==> src/rtl/rr_lock_arbiter_pkg.sv <==
// Shared definitions for the round-robin lock arbiter and its priority picker.
package rr_lock_arbiter_pkg;

  typedef enum logic {
    ST_IDLE   = 1'b0,
    ST_LOCKED = 1'b1
  } arb_st_e;

  // Width of a binary index into n requesters; never less than one bit.
  function automatic int clog2_min1(input int n);
    return (n > 1) ? $clog2(n) : 1;
  endfunction

endpackage

==> src/rtl/rr_lock_arbiter_prio_pick.sv <==
// Cyclic priority select: first set req bit at or above the one-hot ptr, wrapping N-1 -> 0.
module rr_prio_pick #(
  parameter int N = 8
) (
  input  logic [N-1:0] req,
  input  logic [N-1:0] ptr,
  output logic [N-1:0] gnt
);

  logic [2*N-1:0] dbl_req;
  logic [2*N-1:0] dbl_gnt;

  // Borrow from ptr ripples up through zero req bits and stops at the first set one;
  // the upper copy supplies the end-around carry for winners below ptr.
  assign dbl_req = {req, req};
  assign dbl_gnt = dbl_req & ~(dbl_req - {{N{1'b0}}, ptr});
  assign gnt     = dbl_gnt[N-1:0] | dbl_gnt[2*N-1:N];

endmodule

==> src/rtl/rr_lock_arbiter.sv <==
// N-way round-robin arbiter that holds the grant from a packet head to its tail transfer.
module rr_lock_arbiter
  import rr_lock_arbiter_pkg::*;
#(
  parameter  int N       = 8,
  parameter  bit LOCK_EN = 1'b1,
  localparam int IDW     = clog2_min1(N)
) (
  input  logic           clk,
  input  logic           rstn,
  input  logic [N-1:0]   req,
  input  logic           last,
  input  logic           ready,
  output logic [N-1:0]   grant,
  output logic [IDW-1:0] grant_id,
  output logic           any_grant,
  output logic           locked
);

  // Handshake: a flit moves when any_grant & ready in the same cycle; grant is
  // offered without waiting for ready and stays put while ready=0 and req is stable.

  arb_st_e      st_q, st_d;
  logic [N-1:0] ptr_q, ptr_d;
  logic [N-1:0] owner_q, owner_d;
  logic [N-1:0] pick_gnt;
  logic [N-1:0] grant_raw;
  logic         transfer;

  function automatic logic [N-1:0] rotl1(input logic [N-1:0] v);
    logic [N-1:0] r;
    r = '0;
    for (int i = 0; i < N; i++) r[(i + 1) % N] = v[i];
    return r;
  endfunction

  rr_prio_pick #(.N(N)) u_pick (
    .req (req),
    .ptr (ptr_q),
    .gnt (pick_gnt)
  );

  assign grant_raw = (st_q == ST_LOCKED) ? (owner_q & req) : pick_gnt;
  assign grant     = rstn ? grant_raw : '0;
  assign any_grant = |grant;
  assign locked    = rstn & (st_q == ST_LOCKED);
  assign transfer  = any_grant & ready;

  always_comb begin
    grant_id = '0;
    for (int i = 0; i < N; i++) begin
      if (grant[i]) grant_id = grant_id | IDW'(i);
    end
  end

  always_comb begin
    st_d    = st_q;
    ptr_d   = ptr_q;
    owner_d = owner_q;
    if (transfer) begin
      case (st_q)
        ST_IDLE: begin
          if (last || !LOCK_EN) begin
            ptr_d = rotl1(grant);
          end else begin
            st_d    = ST_LOCKED;
            owner_d = grant;
          end
        end
        ST_LOCKED: begin
          if (last) begin
            st_d    = ST_IDLE;
            owner_d = '0;
            ptr_d   = rotl1(owner_q);
          end
        end
        default: st_d = ST_IDLE;
      endcase
    end
  end

  always_ff @(posedge clk) begin
    if (!rstn) begin
      st_q    <= ST_IDLE;
      ptr_q   <= N'(1);
      owner_q <= '0;
    end else begin
      st_q    <= st_d;
      ptr_q   <= ptr_d;
      owner_q <= owner_d;
    end
  end

  a_ptr_onehot: assert property (@(posedge clk) disable iff (!rstn) $onehot(ptr_q));
  a_owner_onehot0: assert property (@(posedge clk) disable iff (!rstn) $onehot0(owner_q));

endmodule
==> config.mk <==
export PLATFORM = ihp-sg13g2
export DESIGN_NAME = rr_lock_arbiter
export DESIGN_NICKNAME = d
export VERILOG_FILES = /design/src/rtl/rr_lock_arbiter_pkg.sv /design/src/rtl/rr_lock_arbiter_prio_pick.sv /design/src/rtl/rr_lock_arbiter.sv
export SDC_FILE = /design/constraint.sdc
export NUM_CORES = 1
export LEC_CHECK = 0
export BUFFER_PORTS_ARGS = -buffer_cell sg13g2_buf_2
export CAP_MARGIN = 20
export CORE_UTILIZATION = 40
export CTS_CLUSTER_SIZE = 7
export DETAILED_ROUTE_END_ITERATION = 6
export GPL_TIMING_DRIVEN = 0
export HOLD_SLACK_MARGIN = 0.08
export SYNTH_ARGS = -nofsm -noshare
export SYNTH_HDL_FRONTEND = slang
export SYNTH_HIERARCHICAL = 1
export SYNTH_SLANG_ARGS = --single-unit
==> constraint.sdc <==
create_clock -name clk -period 5.78 [get_ports clk]
set_input_delay 0.578 -clock clk [delete_from_list [all_inputs] [get_ports clk]]
set_output_delay 0.578 -clock clk [all_outputs]
set_load 0.01 [all_outputs]
==> impl.org, run 1 <==
** Floorplanning
- During tapcell insertion the tool placed 0 well taps.
- Overall die area :: 14200 um2
- Cell Rows :: 21
- Count of boundary I/O pins :: 25
- The die is 119 um wide.
- Once the floorplan was initialized, standard cells occupied 42.5% of the core.
- In this run the vertical extent of the chip is 119 um.
- Total core area :: 6630 um2

** Detailed routing
- The first TritonRoute pass finished after 4 iterations.
- Number of nets with antenna violations after routing :: 0
- Dividing the detail-routed wire length by the instance count gives 21.8 um.
- Highest routing layer actually used :: Metal4
- Using the TritonRoute via totals, the vias-per-cell ratio works out to 5.81.
- For this block, the routed nets add up to 5.81 mm of wire.
- Routed vias :: 1546
- Number of design rule violations left after detail routing :: 0
- After detailed routing, the wire length on Metal2 is 2.96 mm.
- Metal4 WL post-DR :: 157 um
- The routed design uses 2.69 mm of Metal3 wire.
- The first routing iteration left 111 violations.

** Final layout
- Layout area overhead :: 16.7%
- Share of final-layout standard cells stronger than drive strength 1 :: 13.5%
- Final #Nets :: 277
- Filler cell count in the final layout :: 437
- 0 antenna diodes ended up in the layout.

** STA
- RSZ-0062 raised after global routing :: false
- Fin Setup TNS :: 0 ns
- Max Clk Rate :: 307 MHz
- Final Hold Vio Count :: 0
- Max-slew violation count :: 0
- After layout, the worst path uses 56.4% of the clock period.
- On the final layout, the worst clock skew is 0.00385 ns.
- Final-report setup violation count :: 0
- The routed design could run at a clock period as short as 3.26 ns.
- Max-fanout violation count :: 0
- PnR worst setup slack :: 2.52 ns
- At the pin with the least slew margin, the transition time is 0.462 ns.
- Headroom to the max-slew limit :: 81.6%

** Logic synthesis
- After technology mapping, the gate count stands at 211.
- After synthesis the netlist holds a flip-flop and latch count of 17.
- Synth top area share :: 29.5%
- In this run the cell area of the synthesized design comes to 2820 um2.
- For this run, the leading register cell type out of synthesis is sg13g2_dfrbpq_1.
- Synth unique cells :: 28
- Most frequent cells after synthesis :: 27 x sg13g2_inv_1, 20 x sg13g2_and2_1, 17 x sg13g2_a21oi_1, 17 x sg13g2_dfrbpq_1, 17 x sg13g2_mux2_1
- The biggest area contributor in the post-synthesis netlist is sg13g2_dfrbpq_1.
- Largest cells by area after synthesis :: sg13g2_dfrbpq_1 30%, sg13g2_mux2_1 11%, sg13g2_and2_1 6.4%, sg13g2_a21oi_1 5.5%, sg13g2_inv_1 5.2%
- Synthesis warning total :: 4
- The share of the Yosys chip area taken by registers is 29.5%.
- Dominant cell by count in the synthesized netlist :: sg13g2_inv_1
- Average footprint of a synthesized cell :: 13.4 um2

** Global routing
- Number of global-route vias before repair :: 1703
- Global routing used 6.35% of the available tracks across all layers.
- Entering global routing, the biggest net connects 9 pins.
- Overall overflow remaining after global route :: 0
- Number of antenna violations at the first check in global routing :: 0
- Wire length of the first global-routing pass :: 9.98 mm

** Clock network
- TritonCTS built the clock tree.
- Number of CTS-inserted buffers :: 5
- Clock edge transition at the registers on the reported setup and hold paths :: 0.04 ns
- For the worst-skew pair, the clock arrives at the later sink with an insertion delay of 0.19 ns.
- The H-tree was split into 2 levels.
- The cell sitting at the root of the clock tree is a sg13g2_buf_4.
- CTS hold repair buffers :: 0
- Post CTS Setup Buffer Count :: 0
- Number of cells upsized or downsized after cts :: 0
- Clock tree sinks :: 17
- In this run the deepest clock path goes through 2 buffers.

** Worst setup path
- The worst setup path is launched from an input port.
- The worst setup path is captured at an output pin.
- Worst setup path startpoint :: req[1]
- On the critical path, the stage with the largest delay is an instance of sg13g2_a221oi_1.
- The critical path is of the in -> out type.
- The most critical setup path has its endpoint at any_grant.
- Required @ worst endpoint :: 5.20 ns
- The worst register-to-register path begins at ptr_q[1]$_SDFFE_PN0P_.
- Of all nets on the critical path, the largest fanout is 6.
- Series of cell instances along the critical path :: buf_2 > nand2b_2 > a221oi_1 > o21ai_1 > a221oi_1 > nor4_1 > nor4_1 > nand3b_1 > nand4_1 > or4_1 > buf_2
- The largest single stage delay on the critical path is 0.45 ns.
- The worst register-to-register path ends at ptr_q[3]$_SDFFE_PN0P_.
- Register-to-register setup slack :: 2.90 ns
- Worst r2r path cells :: 13
- Worst Path Arrival :: 2.68 ns

** Power
- Dividing total power by cell area gives a power density of 85.1 nW/um2.
- Static power due to leakage :: 216 nW
- Max IR drop VDD :: 0.000700 V

** Worst hold path
- Worst hold-check path type :: reg -> reg

** Outcome
- The flow ran to the end, and the final reports show no timing, DRC or antenna violations.

** Placement
- Post-detail-place hpwl :: 4.76 mm
- Routability-driven placement finished with a final weighted congestion of 0.503.
- During placement, the flow inserted port buffers numbering 23.
- At the placement stage, the worst setup path has a slack of 2.43 ns.

** Flow run
- Max_cap viols :: 0
## how the worst min path moves through the flow
stage                                  startpoint                      end  slack, ns  depth (start not counted)
after floorplan           owner_q[0]$_SDFFE_PN0P_  owner_q[0]$_SDFFE_PN0P_       0.37                          2
after global placement    owner_q[7]$_SDFFE_PN0P_  owner_q[7]$_SDFFE_PN0P_       0.39                          2
after detailed placement  owner_q[3]$_SDFFE_PN0P_  owner_q[3]$_SDFFE_PN0P_       0.39                          2
after CTS                 owner_q[3]$_SDFFE_PN0P_  owner_q[3]$_SDFFE_PN0P_       0.41                          2
after global routing      owner_q[6]$_SDFFE_PN0P_  owner_q[6]$_SDFFE_PN0P_       0.43                          2
final                     owner_q[1]$_SDFFE_PN0P_  owner_q[1]$_SDFFE_PN0P_       0.41                          2
## kinds of logic after synthesis
group | after synthesis | synth area share [%]
buffers and inverters | 36 | 10.1
other | 1 | 0.257
multiplexers | 17 | 10.9
AO/OA/AOI/OAI | 33 | 11.6
XOR/XNOR | 5 | 2.57
AND/OR/NAND/NOR | 102 | 34.9
flip-flops | 17 | 29.5
## worst max-delay path, delay by kind of cell
family,cells,cell delay (ns)
buffers and inverters,2,0.20
AOI/OAI and AO/OA,3,0.93
and+or+nand+nor,6,0.97
## through the flow
step | util (%) | hold slack (ns) | std cells | cell area [um2] | total power [mW]
global placement | 47.4 | 0.395 | 250 | 3140 | 0.213
finish | 49.6 | 0.407 | 266 | 3290 | 0.280
floorplan | - | 0.371 | 227 | 2940 | 0.200
detailed placement | 48.3 | 0.393 | 258 | 3200 | 0.216
CTS | 49.6 | 0.409 | 266 | 3290 | 0.282
global route | 49.6 | 0.429 | 266 | 3290 | 0.294
## flip-flops by register name, summed over array words and instances, names as in the netlist
register / flops
owner_q: 8
ptr_q: 8
st_q: 1
## cell usage in the layout (no fill, tap or decap), types with 5 or more instances in the layout
cell type / n
sg13g2_nand2_1: 15
sg13g2_buf_4: 7
sg13g2_xnor2_1: 5
sg13g2_tiehi: 17
sg13g2_buf_2: 25
sg13g2_and2_1: 20
sg13g2_buf_1: 11
sg13g2_nand3b_1: 8
sg13g2_dfrbpq_1: 17
sg13g2_nand2b_1: 13
sg13g2_mux2_1: 17
sg13g2_nand4_1: 12
sg13g2_inv_1: 30
sg13g2_a21oi_1: 17
sg13g2_o21ai_1: 10
sg13g2_nor2b_1: 8
sg13g2_nor2_1: 6
## power breakdown
part / internal [mW] / switching [mW]
registers: 0.162 / 0.00215
logic: 0.0256 / 0.0248
clock network: 0.0334 / 0.0323
total: 0.221 / 0.0593
## metal layers
metal,track usage (%),vias up
Metal1,-,823
Metal5,0,-
Metal3,10.5,29
Metal2,15.5,694
Metal4,0,0
## cell type report
type | count | area [um2] | area share [%]
Buffer | 9 | 138 | 4.19
Clock buffer | 5 | 72.6 | 2.21
Clock inverter | 3 | 16.3 | 0.496
Inverter | 27 | 147 | 4.47
Multi-Input combinational cell | 157 | 1690 | 51.5
Sequential cell | 17 | 833 | 25.3
Tie cell | 17 | 123 | 3.75
Timing Repair Buffer | 31 | 267 | 8.10
No activity file was read; power rests on OpenSTA's default activity.
==> inputs of run 2 (changes only) <==
--- a/config.mk
+++ b/config.mk
@@ -5,6 +5,7 @@
 export SDC_FILE = /design/constraint.sdc
 export NUM_CORES = 1
 export LEC_CHECK = 0
+export ABC_AREA = 1
 export BUFFER_PORTS_ARGS = -buffer_cell sg13g2_buf_2
 export CAP_MARGIN = 20
 export CORE_UTILIZATION = 40
==> constraint.sdc (replaced) <==
create_clock -name clk -period 2.95 [get_ports clk]
set_input_delay 0.295 -clock clk [delete_from_list [all_inputs] [get_ports clk]]
set_output_delay 0.295 -clock clk [all_outputs]
set_load 0.01 [all_outputs]
==> run 2 against run 1 <==
Net effect: synthesized cell count rose by 21%; die area increased by 4.7%; clock power increased by 90%.
==> impl.org, run 2 <==
** Clock network
- In this run the deepest clock path goes through 2 buffers.
- In this run, CTS created clock tree buffers numbering 5.
- After clock tree synthesis, the clock-pin slew on the worst setup and hold paths is 0.04 ns.
- Clock tree sinks :: 17
- The number of setup buffers added after CTS is 0.
- Buffer type at the clock tree root :: sg13g2_buf_4
- The clock tree synthesis step divided the H-tree into 2 levels.
- Gates resized during post-CTS repair numbered 0.
- CTS hold repair buffers :: 0
- Clock tree from TritonCTS :: built
- For the worst-skew pair, the clock arrives at the later sink with an insertion delay of 0.19 ns.

** Detailed routing
- In this run the remaining antenna-violating nets after routing total 0.
- In the routed layout, each cell is associated on average with a via count of 5.32.
- In the routed design, unresolved DRC markers number 0.
- Detailed Routing Iterations Pass 1 :: 4
- First DRT Iteration DRCs :: 75
- Highest routing layer actually used :: Metal5
- After detailed routing, the total wire length is 6.32 mm.
- Metal2 WL :: 3.14 mm
- Routed vias :: 1665
- Summed over all nets, wire length on Metal3 after detailed routing comes to 2.80 mm.
- Metal4 WL post-DR :: 361 um
- Dividing the detail-routed wire length by the instance count gives 20.2 um.

** Logic synthesis
- Library cell with the largest summed area after synthesis :: sg13g2_dfrbpq_1
- After technology mapping, the gate count stands at 255.
- Counting flops and latches in the post-synthesis netlist gives 17.
- Synth unique cells :: 25
- Among all flip-flop cells after synthesis, the most frequent one is sg13g2_dfrbpq_1.
- The share of synthesized area in the top cell type comes to 27.7%.
- Synth Cell Area :: 3010 um2
- Most frequent cells after synthesis :: 43 x sg13g2_nand2_1, 33 x sg13g2_inv_1, 21 x sg13g2_nand2_2
- Synthesis warning total :: 4
- Largest cells by area after synthesis :: sg13g2_dfrbpq_1 28%, sg13g2_nand2_1 10%, sg13g2_nand2_2 7.6%, sg13g2_nand4_1 6.2%, sg13g2_a21oi_1 6.0%
- Average footprint of a synthesized cell :: 11.8 um2
- Summing the sequential cell areas from Yosys gives 27.7% of the chip area.
- By instance count, the leading cell after synthesis is sg13g2_nand2_1.

** STA
- Max-slew violation count :: 0
- The final critical path takes up 88.6% of the cycle.
- RSZ-0062 raised after global routing :: false
- Final Critical Period :: 2.61 ns
- Adding up every negative setup slack in the final design gives 0 ns.
- Setup violations remaining at the end of the flow were counted as 0.
- Based on the critical path, the design can be clocked at up to 382 MHz.
- The number of max-fanout violations in the final report is 0.
- Clock skew on the completed layout was measured at 0.00345 ns.
- Headroom to the max-slew limit :: 91.1%
- The number of hold-slack violations in the final timing report was 0.
- At the pin with the least slew margin, the transition time is 0.222 ns.

** Worst setup path
- By startpoint and endpoint, the worst setup path is classified as reg -> out.
- Required @ worst endpoint :: 2.65 ns
- Nature of the critical path startpoint :: flop
- For flop-to-flop paths, the worst setup slack is 0.44 ns.
- Worst Path Arrival :: 2.32 ns
- Of all nets on the critical path, the largest fanout is 8.
- Crit path capture type :: output pin

** Placement
- I/O Buffers :: 21
- After legalization and detailed placement, the total HPWL measured 5.27 mm.
- At the end of routability-driven placement, the weighted congestion stood at 0.471.

** Floorplanning
- Height of the die :: 122 um
- For this configuration, the core starts out at a cell density of 41.8%.
- The core region is 7190 um2.
- The die covers 14800 um2.
- Cell Rows :: 22
- The die is 122 um wide.
- Pin placement for this block handled 25 I/O pins.
- N_taps :: 0

** Final layout
- The final layout contains 324 nets.
- The post-route netlist has 24.9% of its cells at a drive strength greater than 1.
- Antenna fix cells :: 0
- The library cell used most frequently in the layout, excluding fill and tap cells, is sg13g2_nand2_1.
- Most frequent cells in the layout :: 43 x sg13g2_nand2_1, 36 x sg13g2_inv_1, 25 x sg13g2_buf_2, 21 x sg13g2_nand2_2, 20 x sg13g2_a21oi_1
- Filler cell count in the final layout :: 483
- Layout area overhead :: 16.3%
- Largest registers :: owner_q x8, ptr_q x8, st_q x1

** Power
- IR analysis of the VDD net gives a maximum drop of 0.00313 V.
- Static power due to leakage :: 240 nW
- After layout, the design draws a total of 0.813 mW.
- Dividing total power by cell area gives a power density of 233 nW/um2.

** Flow run
- Across the run, the number of max-cap violations was 0.

** Outcome
- Result of the run :: completed

** Global routing
- Number of global-route vias before repair :: 1732
- GRT Util Overall :: 6.26%
- Entering global routing, the biggest net connects 9 pins.
- Overall overflow remaining after global route :: 0
- The number of antenna violations at the first check in global routing was 0.
- The first global-routing pass estimated 10.3 mm of wire.

** Worst hold path
- The tightest min-delay check is of the reg -> reg type.
run 2: cell count changes in the layout (fill, tap and decap cells not counted), sizes merged, moves of 7 or more:
cell / before / now
nand2: 15 / 64
and2: 20 / 1
mux2: 17 / 0
nor2: 6 / 21
nor2b: 8 / 20
nand3: 3 / 14
inv: 30 / 38
nand3b: 8 / 0
buf: 45 / 52
run 2: worst max-delay path, cell delays in order, from the launching register on:
cell and delay [ns]:
sg13g2_dfrbpq_1 0.19, sg13g2_inv_1 0.06, sg13g2_nor2_2 0.04, sg13g2_o21ai_1 0.20, sg13g2_nand2_2 0.10, sg13g2_nand2_2 0.05, sg13g2_nand2_2 0.06, sg13g2_nand2_2 0.06
sg13g2_nand2_2 0.05, sg13g2_nand2_2 0.04, sg13g2_nand3_1 0.09, sg13g2_nand2_1 0.06, sg13g2_nand2_2 0.07, sg13g2_and2_2 0.11, sg13g2_nand3_1 0.04, sg13g2_a21oi_1 0.06
sg13g2_nand2_1 0.05, sg13g2_nand2_1 0.05, sg13g2_nand2_1 0.08, sg13g2_nand2_2 0.08, sg13g2_nor2_2 0.09, sg13g2_nand2_2 0.08, sg13g2_buf_8 0.09, sg13g2_buf_1 0.14
sg13g2_buf_4 0.12, sg13g2_buf_2 0.08
run 2: kinds of logic (layout without fill, tap and decap cells):
logic type | Yosys count | after routing | share of synthesized area (%)
other | 1 | 17 | 0.241
flip-flops | 17 | 17 | 27.7
AND/OR/NAND/NOR | 156 | 156 | 48.3
buffers and inverters | 48 | 90 | 12.5
AO/OA/AOI/OAI | 26 | 26 | 7.90
XOR/XNOR | 7 | 7 | 3.38
run 2: routing by layer:
metal	vias to the layer above	global-route usage, %
Metal1	914	-
Metal2	701	15.1
Metal3	48	10.1
Metal4	2	0.386
Metal5	-	0
run 2: cell type report:
class                   instances  area (um2)  share of cell area (%)
plain buffers                  13         174                    4.98
clock buffers                   5        72.6                    2.08
clock inverters                 3        16.3                   0.467
inverters                      35         201                    5.76
multi-input cells             189        1790                    51.2
flip-flops and latches         17         833                    23.8
tie cells                      17         123                    3.53
repair buffers                 34         285                    8.15
run 2: path summary, 6_finish.rpt:
path                         startpoint                 endpoint  cells past startpoint
hold reg to reg   ptr_q[0]$_SDFFE_PN1P_    ptr_q[0]$_SDFFE_PN1P_                      2
setup reg to reg  ptr_q[1]$_SDFFE_PN0P_  owner_q[6]$_SDFFE_PN0P_                     28
hold / removal    ptr_q[0]$_SDFFE_PN1P_    ptr_q[0]$_SDFFE_PN1P_                      2
setup / recovery  ptr_q[1]$_SDFFE_PN0P_                any_grant                     25
run 2: stage by stage:
| stage | hold slack, ns | setup slack, ns | utilization, % | std cells | instance area (um2) |
|---|---|---|---|---|---|
| final | 0.330 | 0.335 | 48.7 | 313 | 3500 |
| after floorplan | 0.297 | 1.00 | - | 271 | 3120 |
| after CTS | 0.324 | 0.320 | 48.7 | 313 | 3500 |
| after global routing | 0.331 | 0.0777 | 48.7 | 313 | 3500 |
| after detailed placement | 0.326 | 0.290 | 47.4 | 305 | 3410 |
| after global placement | 0.325 | 0.526 | 46.1 | 292 | 3310 |
run 2: power breakdown:
group	total, mW	internal, mW	switching [mW]
Clock	0.125	0.0653	0.0598
Sequential	0.372	0.352	0.0196
Combinational	0.316	0.154	0.162
